<file path="config.mk">
export PLATFORM = ihp-sg13g2
export DESIGN_NAME = line_clearer
export DESIGN_NICKNAME = d
export VERILOG_FILES = /design/src/rtl/tetris_pkg.sv /design/src/rtl/row_is_full.sv /design/src/rtl/line_clearer.sv
export SDC_FILE = /design/constraint.sdc
export NUM_CORES = 1
export LEC_CHECK = 0
export ABC_CLOCK_PERIOD_IN_PS = 2400
export BUFFER_PORTS_ARGS = -buffer_cell sg13g2_buf_2
export CAP_MARGIN = 5
export CORE_UTILIZATION = 45
export DETAILED_ROUTE_END_ITERATION = 8
export GPL_TIMING_DRIVEN = 0
export PLACE_DENSITY = 0.73
export SYNTH_ARGS = -nofsm -noshare
export SYNTH_HDL_FRONTEND = slang
export SYNTH_HIERARCHICAL = 1
export SYNTH_SLANG_ARGS = --single-unit
</file>
<file path="constraint.sdc">
create_clock -name clk -period 2.4 [get_ports clk]
set_clock_uncertainty 0.15 [all_clocks]
set_input_delay 0.12 -clock clk [delete_from_list [all_inputs] [get_ports clk]]
set_output_delay 0.12 -clock clk [all_outputs]
set_load 0.005 [all_outputs]
</file>
<file path="src/rtl/tetris_pkg.sv">
// Shared playfield geometry, cell colours and the line_clearer state encoding.
package tetris_pkg;

  localparam int COLS    = 10;
  localparam int ROWS    = 20;
  localparam int COLOR_W = 24;
  localparam int ROW_W   = 5;

  localparam logic [COLOR_W-1:0] EMPTY_CELL   = 24'h000000;
  localparam logic [COLOR_W-1:0] COLOR_CYAN   = 24'h00FFFF;
  localparam logic [COLOR_W-1:0] COLOR_BLUE   = 24'h0000FF;
  localparam logic [COLOR_W-1:0] COLOR_ORANGE = 24'hFF8000;
  localparam logic [COLOR_W-1:0] COLOR_YELLOW = 24'hFFFF00;
  localparam logic [COLOR_W-1:0] COLOR_GREEN  = 24'h00FF00;
  localparam logic [COLOR_W-1:0] COLOR_PURPLE = 24'h800080;
  localparam logic [COLOR_W-1:0] COLOR_RED    = 24'hFF0000;

  typedef enum logic [2:0] {
    LC_IDLE  = 3'd0,
    LC_READ  = 3'd1,
    LC_EVAL  = 3'd2,
    LC_WRITE = 3'd3,
    LC_FILL  = 3'd4,
    LC_DONE  = 3'd5
  } lc_state_e;

endpackage

</file>
<file path="src/rtl/row_is_full.sv">
// Combinational check that every cell of a packed playfield row is occupied.
module row_is_full import tetris_pkg::*; #(
  parameter int COLS    = tetris_pkg::COLS,
  parameter int COLOR_W = tetris_pkg::COLOR_W
) (
  input  logic [COLS*COLOR_W-1:0] row,
  output logic                    full
);

  // AND together the "cell non-empty" flag of every column
  always_comb begin
    full = 1'b1;
    for (int i = 0; i < COLS; i++) begin
      full = full & (|row[i*COLOR_W +: COLOR_W]);
    end
  end

endmodule

</file>
<file path="src/rtl/line_clearer.sv">
// Removes full rows bottom-up by copying surviving rows down through the shared
// column-RAM row port, then zero-fills the vacated rows at the top.
module line_clearer import tetris_pkg::*; #(
  parameter int COLS    = tetris_pkg::COLS,
  parameter int ROWS    = tetris_pkg::ROWS,
  parameter int COLOR_W = tetris_pkg::COLOR_W,
  parameter int ROW_W   = tetris_pkg::ROW_W
) (
  input  logic                    clk,
  input  logic                    rst,
  input  logic                    start,
  output logic                    busy,
  output logic                    done,
  output logic [ROW_W-1:0]        lines_cleared,
  output logic [ROW_W-1:0]        ram_row,
  input  logic [COLS*COLOR_W-1:0] ram_q,
  output logic [COLS*COLOR_W-1:0] ram_d,
  output logic [COLS-1:0]         ram_we
);

  localparam int              ROW_BITS = COLS * COLOR_W;
  localparam logic [ROW_W-1:0] ROW_ZERO = {ROW_W{1'b0}};
  localparam logic [ROW_W-1:0] ROW_ONE  = ROW_W'(1);
  localparam logic [ROW_W-1:0] LAST_ROW = ROW_W'(ROWS - 1);

  lc_state_e             state_q, state_d;
  logic [ROW_W-1:0]      rd_q, rd_d;
  logic [ROW_W-1:0]      wr_q, wr_d;
  logic [ROW_W-1:0]      cnt_q, cnt_d;
  logic [ROW_W-1:0]      lc_q, lc_d;
  logic [ROW_BITS-1:0]   buf_q, buf_d;
  logic                  row_full;
  logic [ROW_W-1:0]      rd_next;

  row_is_full #(.COLS(COLS), .COLOR_W(COLOR_W)) u_row_is_full (
    .row  (ram_q),
    .full (row_full)
  );

  // After finishing a row: scan upward, or zero the top rows if any were removed
  function automatic lc_state_e adv_state(input logic [ROW_W-1:0] rd,
                                          input logic [ROW_W-1:0] cnt);
    if (rd != ROW_ZERO) begin
      adv_state = LC_READ;
    end else if (cnt != ROW_ZERO) begin
      adv_state = LC_FILL;
    end else begin
      adv_state = LC_DONE;
    end
  endfunction

  // State and pointer registers
  always_ff @(posedge clk) begin
    if (rst) begin
      state_q <= LC_IDLE;
      rd_q    <= ROW_ZERO;
      wr_q    <= ROW_ZERO;
      cnt_q   <= ROW_ZERO;
      lc_q    <= ROW_ZERO;
      buf_q   <= {ROW_BITS{1'b0}};
    end else begin
      state_q <= state_d;
      rd_q    <= rd_d;
      wr_q    <= wr_d;
      cnt_q   <= cnt_d;
      lc_q    <= lc_d;
      buf_q   <= buf_d;
    end
  end

  // Next-state and pointer update
  always_comb begin
    state_d = state_q;
    rd_d    = rd_q;
    wr_d    = wr_q;
    cnt_d   = cnt_q;
    buf_d   = buf_q;
    rd_next = (rd_q != ROW_ZERO) ? (rd_q - ROW_ONE) : rd_q;
    case (state_q)
      LC_IDLE: begin
        if (start) begin
          rd_d    = LAST_ROW;
          wr_d    = LAST_ROW;
          cnt_d   = ROW_ZERO;
          state_d = LC_READ;
        end else begin
          state_d = LC_IDLE;
        end
      end
      LC_READ: state_d = LC_EVAL;
      LC_EVAL: begin
        buf_d = ram_q;
        if (row_full) begin
          cnt_d   = cnt_q + ROW_ONE;
          rd_d    = rd_next;
          state_d = adv_state(rd_q, cnt_q + ROW_ONE);
        end else if (wr_q != rd_q) begin
          state_d = LC_WRITE;
        end else begin
          // Nothing removed below yet: the row is already in place
          wr_d    = wr_q - ROW_ONE;
          rd_d    = rd_next;
          state_d = adv_state(rd_q, cnt_q);
        end
      end
      LC_WRITE: begin
        wr_d    = wr_q - ROW_ONE;
        rd_d    = rd_next;
        state_d = adv_state(rd_q, cnt_q);
      end
      LC_FILL: begin
        if (wr_q == ROW_ZERO) begin
          state_d = LC_DONE;
        end else begin
          wr_d = wr_q - ROW_ONE;
        end
      end
      LC_DONE: state_d = LC_IDLE;
      default: state_d = LC_IDLE;
    endcase
    lc_d = (state_d == LC_DONE) ? cnt_d : lc_q;
  end

  // Moore decode of status and RAM port from the registers
  always_comb begin
    busy          = (state_q != LC_IDLE);
    done          = (state_q == LC_DONE);
    lines_cleared = lc_q;
    ram_row       = ROW_ZERO;
    ram_d         = {ROW_BITS{1'b0}};
    ram_we        = {COLS{1'b0}};
    case (state_q)
      LC_READ, LC_EVAL: ram_row = rd_q;
      LC_WRITE: begin
        ram_row = wr_q;
        ram_d   = buf_q;
        ram_we  = {COLS{1'b1}};
      end
      LC_FILL: begin
        ram_row = wr_q;
        ram_we  = {COLS{1'b1}};
      end
      default: ram_row = ROW_ZERO;
    endcase
  end

endmodule

</file>
# Yosys cells after proc, flatten, opt, wreduce, memory -nomap -nowiden
# Cells that the tools add are included.
# W data, S select, Z words.
# word_totals
reg_bits,263
wordCells,76
# op_classes
bitwise_logic,9
n_eq_ne,12
mux,24
n_reduce_logical,22
n_addsub,3
# ops
operator,count
$mux W240,1
$reduce_or A24 Y1,10
$mux W5,9
$pmux W5 S2,2
$pmux W5 S4,1
$mux W3,5
$pmux W3 S5,1
$pmux W5 S3,1
$reduce_bool A5 Y1,3
$mux W10,1
$sub A5 B1 Y5 const B,2
$and A1 B1 Y1,9
$eq A3 B3 Y1 const B,3
$ne A2 B2 Y1 const B,4
$eq A3 B2 Y1 const B,2
$reduce_bool A3 Y1,2
$add A5 B1 Y5 const B,1
$logic_not A5 Y1,1
$ne A5 B5 Y1,1
$reduce_and A5 Y1,1
$reduce_bool A4 Y1,1
$reduce_or A2 Y1,2
$eq A3 B1 Y1 const B,1
$logic_not A3 Y1,1
other kinds (3),5

# Depth between registers and ports, before layout
# Gate-level depths: netlist of run 1.
# depth
depth_word,13
depth_mapped,12
mapped_depth_nobuf,11

# Cells and area by module
# The synthesis of run 1 kept the hierarchy.
# by_module_without_submodules
module,cells_each,area_each_um2,instances
line_clearer,1510,23476.3,1
row_is_full,85,1117.7,1

# Worst setup path after synthesis of run 1
# No wires, ideal clock.
# synth_path
path_type,input to register
start,in ram_q[48]
end,reg lc_q[1] (netlist: lines_cleared[1])
t_arrival_ns,1.337
n_path_buf,1
stages,12
setup_ns,0.122
setup_slack_ns,0.791
t_required_ns,2.128
cell_sequence,nor4_2 -> and4_1 -> nand3_1 -> o21ai_1 -> nor4_1 -> buf_1 -> inv_1 -> nand3_1 -> a21oi_2 -> nor4_2 -> nor2_2 -> mux2_1
# synth_via
elab_chain_cells,12
word_cells_on_any_way,14
classes_between,eq/ne: 1; mux: 4; bitwise: 8; reduce/logical: 1
# synth_lines
item,line,rtl
start: declaration,line_clearer.sv:16,"input logic [COLS*COLOR_W-1:0] ram_q,"
$reduce_or A24 Y1 (*),row_is_full.sv:14,full = full & (|row[i*COLOR_W +: COLOR_W]);
$and A1 B1 Y1 (*) (8 in series),row_is_full.sv:14,
via row_full,line_clearer.sv:32,logic row_full;
$mux W3,line_clearer.sv:93,if (row_full) begin
$pmux W3 S5,line_clearer.sv:79,case (state_q)
$eq A3 B3 Y1,line_clearer.sv:121,lc_d = (state_d == LC_DONE) ? cnt_d : lc_q;
end signal: assignment,line_clearer.sv:66,lc_q <= lc_d;
end: declaration,line_clearer.sv:30,"logic [ROW_W-1:0] lc_q, lc_d;"
# The timed path passes the listed nets; every way through them passes the cells marked *.
# A chain may end at the register's enable or synchronous reset.

# Worst setup path in the final report of run 1
# layout_path
start,in ram_q[183]
end,reg cnt_q[0]
# layout_via
elab_chain_cells,6
# layout_lines
item,line,rtl
$reduce_or A24 Y1,row_is_full.sv:14,
$and A1 B1 Y1 (3 in series),row_is_full.sv:14,
via row_full,line_clearer.sv:32,
$mux W5,line_clearer.sv:93,
$pmux W5 S2,line_clearer.sv:79,
end signal: assignment,line_clearer.sv:65,cnt_q <= cnt_d;
end: declaration,line_clearer.sv:29,"logic [ROW_W-1:0] cnt_q, cnt_d;"
# The timed path passes the listed nets, and every way through them passes these cells.

==> results of run 1 <==
cells by family (layout without fill, tap and decap cells):
group,after synthesis,count (layout),share of synthesized area
AND/OR/NAND/NOR,886,886,0.306
AO/OA/AOI/OAI,283,283,0.107
flip-flops,263,263,0.524
buffers and inverters,147,1060,0.0531
XOR/XNOR,8,8,0.00472
multiplexers,7,7,0.00524
other,1,263,0.000295
synthesized netlist by cell type (6+ instances only):
cell type  instances
nor2b_1            8
and2_1           245
nand4_1            6
nand3_1           16
nor3_1            10
buf_4              9
nor2_1            17
nor4_2            21
nand2_1          500
nor4_1            44
a22oi_1            7
dfrbpq_1         263
buf_1             72
and4_1             9
o21ai_1           18
inv_1             13
mux2_1             6
buf_2             49
a21oi_1          249
power by group through the flow:
stage | sequential (uW) | clock [uW] | combinational [uW]
global placement | 6280 | 0 | 750
floorplan | 6270 | 0 | 433
detailed placement | 6290 | 0 | 816
CTS | 6240 | 4090 | 1070
global route | 6250 | 4250 | 1210
finish | 6240 | 4080 | 1120
final timing paths:
check                           slack [ns]             startpoint  cells after the start                 endpoint
worst max-delay path                   0.1             ram_q[183]                     11      cnt_q[0]$_SDFF_PP0_
worst min-delay path                  0.04                  start                      4      cnt_q[1]$_SDFF_PP0_
worst max register to register        0.17  state_q[1]$_SDFF_PP0_                     12  buf_q[184]$_SDFFE_PP0P_
worst min register to register        0.14  buf_q[6]$_SDFFE_PP0P_                      2    buf_q[6]$_SDFFE_PP0P_
flip-flops by register name, indices dropped and copies added (netlist names):
register	count
buf_q	240
cnt_q	5
lines_cleared	5
rd_q	5
wr_q	5
state_q	3
repair_timing:
item                       in CTS  in global routing
gates resized for setup        12                 15
setup buffers                   0                  3
setup endpoints to repair     145                258
pin swaps                       0                  1
hold endpoints to repair      243                  0
hold buffers                  242                  0
layer usage:
layer	wire, microns	up-vias	track usage
Metal1	-	7537	-
Metal2	40900	7518	0.362
Metal3	35200	725	0.217
Metal4	6120	17	0.0170
Metal5	154	-	0
worst max-delay path: stages:
cell and delay, ns:
dlygate4sd3_1 0.36, buf_2 0.10, nor4_2 0.05, and4_1 0.09
nand3_1 0.12, nand4_1 0.17, nor4_2 0.39, nand3_1 0.24
nor3_1 0.18, a21o_1 0.13, dlygate4sd3_1 0.37
cells in the final DEF, fill, tap and decap left out, drive strengths merged:
cell	netlist	routed
buf	134	804
tiehi	1	263
xnor2	4	4
dfrbpq	263	263
and2	245	245
nor4	65	65
nand2b	4	4
a221oi	5	5
o21ai	18	18
nand3	16	16
nand2	500	500
and4	9	9
nor3	12	12
dlygate4sd3	0	242
a21o	3	3
nor2	18	18
or2	3	3
mux2	7	7
a21oi	250	250
nand4	6	6
inv	13	14
xor2	4	4
a22oi	7	7
nor2b	8	8
area by class of cell:
class | instances | area, sq um
repair buffers | 864 | 9460
plain buffers | 133 | 1230
inverters | 13 | 70.8
tie cells | 263 | 1910
clock buffers | 49 | 2030
flip-flops and latches | 263 | 12900
multi-input cells | 1184 | 10400
fillers | 2416 | 15800
clock inverters | 1 | 5.44
stage by stage:
| stage | util | area [sq um] | hold slack [ns] | worst slack, ns |
|---|---|---|---|---|
| floorplan | - | 26500 | 0.0758 | 0.791 |
| global placement | 0.578 | 31100 | 0.135 | 0.216 |
| detailed placement | 0.593 | 31900 | 0.136 | 0.00762 |
| CTS | 0.705 | 37900 | 0.0117 | 0.0298 |
| global route | 0.706 | 38000 | 0.0438 | -0.0188 |
| finish | 0.706 | 38000 | 0.0406 | 0.0992 |
==> flow_summary.toml, run 1 <==
[pwr]
power.leakage_uw = 1.30
seqPwrFrac = 0.545
intPower_uw = 9410
power_density_nw_per_um2 = 301
power_frac_comb = 0.098
p_switching_uw = 2030
vdd_drop_max_mv = 7.35
switching_share = 0.178
finalPower_uw = 11400
pwr-share-clk = 0.357

[sta]
maxSlewViolCount = 0
fin_setup_tns_ns = 0
setup_viol = 0
timing.fmax_mhz = 435
finalHoldViolCount = 0
rsz0062_at_grt = "yes"
drv_fanout = 0
slew_headroom = 0.818
worstMarginPinSlew_ns = 0.457
fin_crit_sh = 0.959
fin_crit_ns = 2.30

[die]
die_w_microns = 269
rows = 61
fp.dieArea_sq_um = 72200
nWellTaps = 0
die-height_microns = 269
core_sq_um = 53800
design.portCount = 505
start_util = 0.457

[clock_tree]
path_clk_slew_ns = 0.03
cts.sinks = 263
clk_latency_ns = 0.30
htreeDepth = 3
root_buffer = "buf_8"
cts_tree = "built"
cts_buffer_depth = 3
cts_made_buffers = 42

[flow_run]
maxCapViolations = 0

[yosys]
avgSynthCellArea_sq_um = 15.4
ys_seq_elements = 263
ys_types = 33
netlist_area_sq_um = 24600
ys.warnings.count = 4
synth_top_area_share = 0.524
synthFlopType = "dfrbpq_1"
synth_area_leaders = "dfrbpq_1, nand2_1, a21oi_1"
yosys.area.top_type = "dfrbpq_1"
synth_seq_area_share = 0.524
syn-instance-count = 1595

[cells_and_area]
diodes = 0
fin_cells = 2770
final_nets = 3007
area_growth_syn_to_layout_pct = 54.5
drive_gt1_frac = 0.241

[critical_path]
worst_ep_required_time_ns = 2.43
endpoint_kind = "register"
critPathKind = "in -> reg"
cp-start-kind = "input pin"
arrival_ns = 2.34
cp_max_fo = 8

[detailed_routing]
ant_nets = 0
vias_per_cell = 5.70
drt_iter0_markers = 1089
vias = 15797
wl_per_cell_microns = 29.7
drt_first_pass_iters = 5
drc = 0
drt-total-wl_microns = 82400

[global_route]
grt_overflow = 0
grt_max_degree = 11
grt_pass1_vias = 15781
grt_antenna_before_repair = 0
grt_pass1_wl_microns = 120000
gr-usage-all-layers = 0.145

[hold_path]
holdCritPathClass = "in -> reg"

[placed_design]
dp.cells = 2475
io_buffers = 504
dp_hpwl_microns = 60100
gp_congestion = 0.605

[status]
status = "completed"
No activity file was read; power rests on OpenSTA's default activity.
==> run 2: changes to the inputs <==
CORE_UTILIZATION = 56   (was 45)
CTS_CLUSTER_DIAMETER = 120   (was default)
PLACE_DENSITY = 0.88   (was 0.73)
==> run 2 against run 1 <==
Effect of this change: worst hold slack better by 0.011 ns; cell area hardly changed; power is 1.1% higher; largest cell class unchanged.
==> flow_summary.toml, run 2 (synthesized netlist as in run 1, its figures left out) <==
[critical_path]
cp-start-kind = "input pin"
worst_ep_required_time_ns = 2.43
worst-r2r-cell-count = 12
r2r_end = "buf_q[122]$_SDFFE_PP0P_"
critical_path.reg2reg.startpoint = "state_q[2]$_SDFF_PP0_"
cp_max_fo = 5
arrival_ns = 2.31
endpoint_kind = "register"
reg2reg_slack_ns = 0.19
critPathKind = "in -> reg"

[sta]
drv_fanout = 0
maxSlewViolCount = 0
finalHoldViolCount = 0
fin_setup_tns_ns = 0
timing.fmax_mhz = 438
setup_viol = 0
fin_crit_ns = 2.28
fin_crit_sh = 0.951
worstMarginPinSlew_ns = 0.317
setup_slack_ns = 0.118
slew_headroom = 0.874

[detailed_routing]
vias_per_cell = 6.41
drt_iter0_markers = 2012
drt_first_pass_iters = 5
drc = 0
vias = 17793
ant_nets = 0
wl_per_cell_microns = 34.7
drt-total-wl_microns = 96400

[cells_and_area]
top_register = "buf_q"
final_nets = 3013
layout_commonest_cell = "buf_2"
utilization = 0.874
diodes = 0
area_growth_syn_to_layout_pct = 54.6
most-common-layout-cells = "buf_2, nand2_1, dfrbpq_1, tiehi, a21oi_1"
drive_gt1_frac = 0.238
largest_reg_flops = 240
design_area_sq_um = 38000

[hold_path]
holdPathEnd = "cnt_q[3]$_SDFF_PP0_"
holdCritPathClass = "in -> reg"
hold_path_depth = 4
hp-start = "start"

[global_route]
grt_max_degree = 9
grt_pass1_vias = 16675
grt_overflow = 0
grt_pass1_wl_microns = 137000
grt_antenna_before_repair = 0
gr-usage-all-layers = 0.205

[placed_design]
placed_area_sq_um = 31900
gp_congestion = 0.614
io_buffers = 504
dp_hpwl_microns = 59400
post-place-ws_ns = 0.0751

[clock_tree]
cts_tree = "built"
root_buffer = "buf_8"
cts_buffer_depth = 3
clk_latency_ns = 0.30
htreeDepth = 3
cts_made_buffers = 42
path_clk_slew_ns = 0.03
cts.sinks = 263

[die]
core_sq_um = 43500
design.portCount = 505
nWellTaps = 0
die_w_microns = 245
fp.dieArea_sq_um = 59800
die-height_microns = 245
rows = 55
start_util = 0.565

[flow_run]
maxCapViolations = 0

[pwr]
power_density_nw_per_um2 = 304
vdd_drop_max_mv = 12.6
finalPower_uw = 11600
power.leakage_uw = 0.732

[status]
status = "completed"
==> run 2: worst max-delay path, cell delays in order <==
cell and delay, ns:
dlygate4sd3_1 0.38, buf_2 0.10, nor4_2 0.22, and4_1 0.20, nand3_1 0.18, o21ai_1 0.15
nor4_2 0.12, buf_1 0.11, inv_1 0.06, nand3_1 0.10, a21oi_2 0.12, nor4_2 0.08
nor2_2 0.17, mux2_1 0.21
==> run 2: how the worst max path moves through the flow <==
stage / slack, ns / cells past startpoint / to / startpoint
after floorplan: 0.79 / 12 / lines_cleared[1]$_SDFFE_PP0P_ / ram_q[48]
after global placement: 0.22 / 13 / lines_cleared[1]$_SDFFE_PP0P_ / ram_q[66]
final: 0.12 / 14 / lines_cleared[3]$_SDFFE_PP0P_ / ram_q[68]
after CTS: 0.03 / 14 / lines_cleared[1]$_SDFFE_PP0P_ / ram_q[71]
after global routing: -0.002 / 13 / ram_d[195] / state_q[0]$_SDFF_PP0_
after detailed placement: 0.08 / 13 / ram_d[216] / state_q[0]$_SDFF_PP0_
==> run 2: timing repair <==
action	in CTS	in global routing
setup buffers	0	9
cloned	0	0
endpoints found under the setup margin	131	230
hold buffers	242	0
resized for setup	6	17
pin swaps	0	6
hold endpoints to repair	242	0
==> run 2: final cells by class <==
type                       count  area (sq um)
tie                          263          1910
clock inverter                 1          5.44
timing repair buffer         870          9470
sequential                   263         12900
inverter                      13          70.8
buffer                       133          1230
fill                        1228          5490
clock buffer                  49          2030
multi-input combinational   1184         10400
==> run 2: per-stage QoR <==
stage               std cells  hold WS, ns
finish                   2776       0.0513
floorplan                1857       0.0758
global placement         2361        0.134
CTS                      2768       0.0253
detailed placement       2476        0.136
global route             2776       0.0322
==> run 2: where the power goes <==
group,total [uW],switching (uW),internal [uW]
sequential,6250,73.2,6180
combinational,1180,638,541
clock,4140,1450,2690
==> run 2: routing by layer <==
| layer | global-route usage | share of wire | up-vias | routed length (microns) |
|---|---|---|---|---|
| Metal5 | 0.000764 | 0.0032 | - | 308 |
| Metal4 | 0.0687 | 0.16 | 41 | 15600 |
| Metal3 | 0.260 | 0.37 | 1753 | 36000 |
| Metal2 | 0.527 | 0.46 | 8458 | 44500 |
| Metal1 | - | - | 7541 | - |
==> run 3: changes to the inputs <==
CORE_UTILIZATION = 40   (was 56)
PLACE_DENSITY = 0.66   (was 0.88)
==> run 3 against run 2 <==
Effect of this change: register-to-register slack improved by 0.07 ns; sequential share of layout area barely moved; sequential power barely moved; critical path depth rose by 1; via count fell by 15%; cell area barely moved; count of clock-buffer cells in the layout did not move; critical endpoint is now lines_cleared[4]$_SDFFE_PP0P_; largest power group unchanged.
==> flow_summary.toml, run 3 (synthesized netlist as in run 1, its figures left out) <==
[status]
status = "completed"

[hold_path]
hp-start = "start"
holdPathEnd = "cnt_q[1]$_SDFF_PP0_"
hold_path_depth = 4
holdCritPathClass = "in -> reg"

[clock_tree]
clk_latency_ns = 0.30
cts_buffer_depth = 3
cts_tree = "built"
cts.sinks = 263
cts_made_buffers = 42
root_buffer = "buf_8"
path_clk_slew_ns = 0.02
htreeDepth = 3

[critical_path]
worst_ep_required_time_ns = 2.43
cp-start-kind = "input pin"
critPathKind = "in -> reg"
r2r_end = "buf_q[11]$_SDFFE_PP0P_"
critical_path.reg2reg.startpoint = "state_q[2]$_SDFF_PP0_"
worst-r2r-cell-count = 12
reg2reg_slack_ns = 0.26
cp_max_fo = 8
arrival_ns = 2.29
endpoint_kind = "register"

[pwr]
vdd_drop_max_mv = 12.0
power_frac_comb = 0.097
power.leakage_uw = 1.71
seqPwrFrac = 0.547
p_switching_uw = 2000
pwr-share-clk = 0.356
switching_share = 0.175
intPower_uw = 9410
power_density_nw_per_um2 = 300

[global_route]
gr-usage-all-layers = 0.127
grt_overflow = 0
grt_max_degree = 9
grt_pass1_wl_microns = 118000
grt_pass1_vias = 15495
grt_antenna_before_repair = 0

[cells_and_area]
diodes = 0
multi_input_area_sq_um = 10400
drive_gt1_frac = 0.239
area_growth_syn_to_layout_pct = 54.5
layout_commonest_cell = "buf_2"
final_nets = 3007
most-common-layout-cells = "buf_2, nand2_1, dfrbpq_1, tiehi, a21oi_1"
seq_area_sq_um = 12900
design_area_sq_um = 38000
largest_reg_flops = 240
top_register = "buf_q"
fillers = 3109

[placed_design]
io_buffers = 504
gp_congestion = 0.603
dp_hpwl_microns = 61000
placed_area_sq_um = 31900

[sta]
setup_viol = 0
fin_crit_sh = 0.943
maxSlewViolCount = 0
worstMarginPinSlew_ns = 0.318
slew_headroom = 0.873
rsz0062_at_grt = "no"
drv_fanout = 0
finalHoldViolCount = 0
timing.fmax_mhz = 442
fin_setup_tns_ns = 0
fin_crit_ns = 2.26

[die]
rows = 65
die_w_microns = 283
start_util = 0.404
die-height_microns = 283
core_sq_um = 60900
nWellTaps = 0
fp.dieArea_sq_um = 80100
design.portCount = 505

[detailed_routing]
wl_per_cell_microns = 29.0
vias_per_cell = 5.48
vias = 15188
drt_iter0_markers = 1107
drt_first_pass_iters = 4
ant_nets = 0
drt-total-wl_microns = 80500
drc = 0

[flow_run]
maxCapViolations = 0
run 3: cell count changes in the layout (fill, tap and decap cells not counted):
cell     change
buf_8        +3
a21oi_1      +1
buf_1        -8
buf_2        -1
a21oi_2      -1
nor3_1       +1
nor3_2       -1
nor4_1       +1
nor4_2       -1
run 3: critical path, stage by stage:
cell           delay [ns]
dlygate4sd3_1        0.36
buf_2                0.08
nor4_1               0.21
and4_1               0.21
nand3_1              0.22
nand4_1              0.10
nor4_1               0.06
buf_1                0.17
inv_1                0.08
nand3_1              0.11
a21oi_2              0.16
nor4_2               0.09
nor2_2               0.08
buf_8                0.10
mux2_1               0.15
run 3: cell type report:
type                    instances  share of cell area
plain buffers                 134              0.0328
clock buffers                  49              0.0533
clock inverters                 1            0.000143
inverters                      13             0.00186
multi-input cells            1184               0.274
flip-flops and latches        263               0.339
tie cells                     263              0.0502
repair buffers                863               0.249
run 3: per-stage QoR:
| stage | util | hold WS (ns) | cells | total power (uW) | setup WS, ns |
|---|---|---|---|---|---|
| floorplan | - | 0.0758 | 1857 | 6700 | 0.791 |
| global placement | 0.511 | 0.135 | 2361 | 7040 | 0.169 |
| detailed placement | 0.524 | 0.135 | 2476 | 7100 | 0.0220 |
| CTS | 0.623 | 0.0144 | 2768 | 11400 | 0.00613 |
| global route | 0.624 | 0.0322 | 2770 | 11700 | 0.000758 |
| finish | 0.624 | 0.0473 | 2770 | 11400 | 0.136 |
run 3: power groups by stage:
stage | Sequential [uW] | Combinational [uW] | Clock, uW
floorplan | 6270 | 433 | 0
global placement | 6280 | 757 | 0
detailed placement | 6290 | 819 | 0
CTS | 6240 | 1070 | 4090
global route | 6250 | 1200 | 4260
finish | 6240 | 1110 | 4060
run 3: worst max-delay path by stage:
stage                               endpoint                   from  slack, ns
3_3_place_gp   lines_cleared[4]$_SDFFE_PP0P_              ram_q[62]       0.17
4_1_cts               buf_q[83]$_SDFFE_PP0P_  state_q[2]$_SDFF_PP0_      0.006
6_report       lines_cleared[4]$_SDFFE_PP0P_              ram_q[42]       0.14
2_1_floorplan  lines_cleared[1]$_SDFFE_PP0P_              ram_q[48]       0.79
5_1_grt        lines_cleared[4]$_SDFFE_PP0P_              ram_q[42]     0.0008
3_5_place_dp          buf_q[83]$_SDFFE_PP0P_  state_q[2]$_SDFF_PP0_       0.02
run 3: metal layers:
metal   vias to the layer above  routed length [microns]  track usage
Metal1                     7525                        -            -
Metal2                     7079                    39800        0.304
Metal3                      576                    36300        0.204
Metal4                        8                     4050      0.00933
Metal5                        -                      245      0.00142
run 3: timing repair:
item | CTS | global route
gates resized for setup | 10 | 15
pin swaps | 0 | 1
endpoints found under the setup margin | 133 | 261
setup buffers | 0 | 2
hold endpoints to repair | 242 | 0
hold buffers | 242 | 0
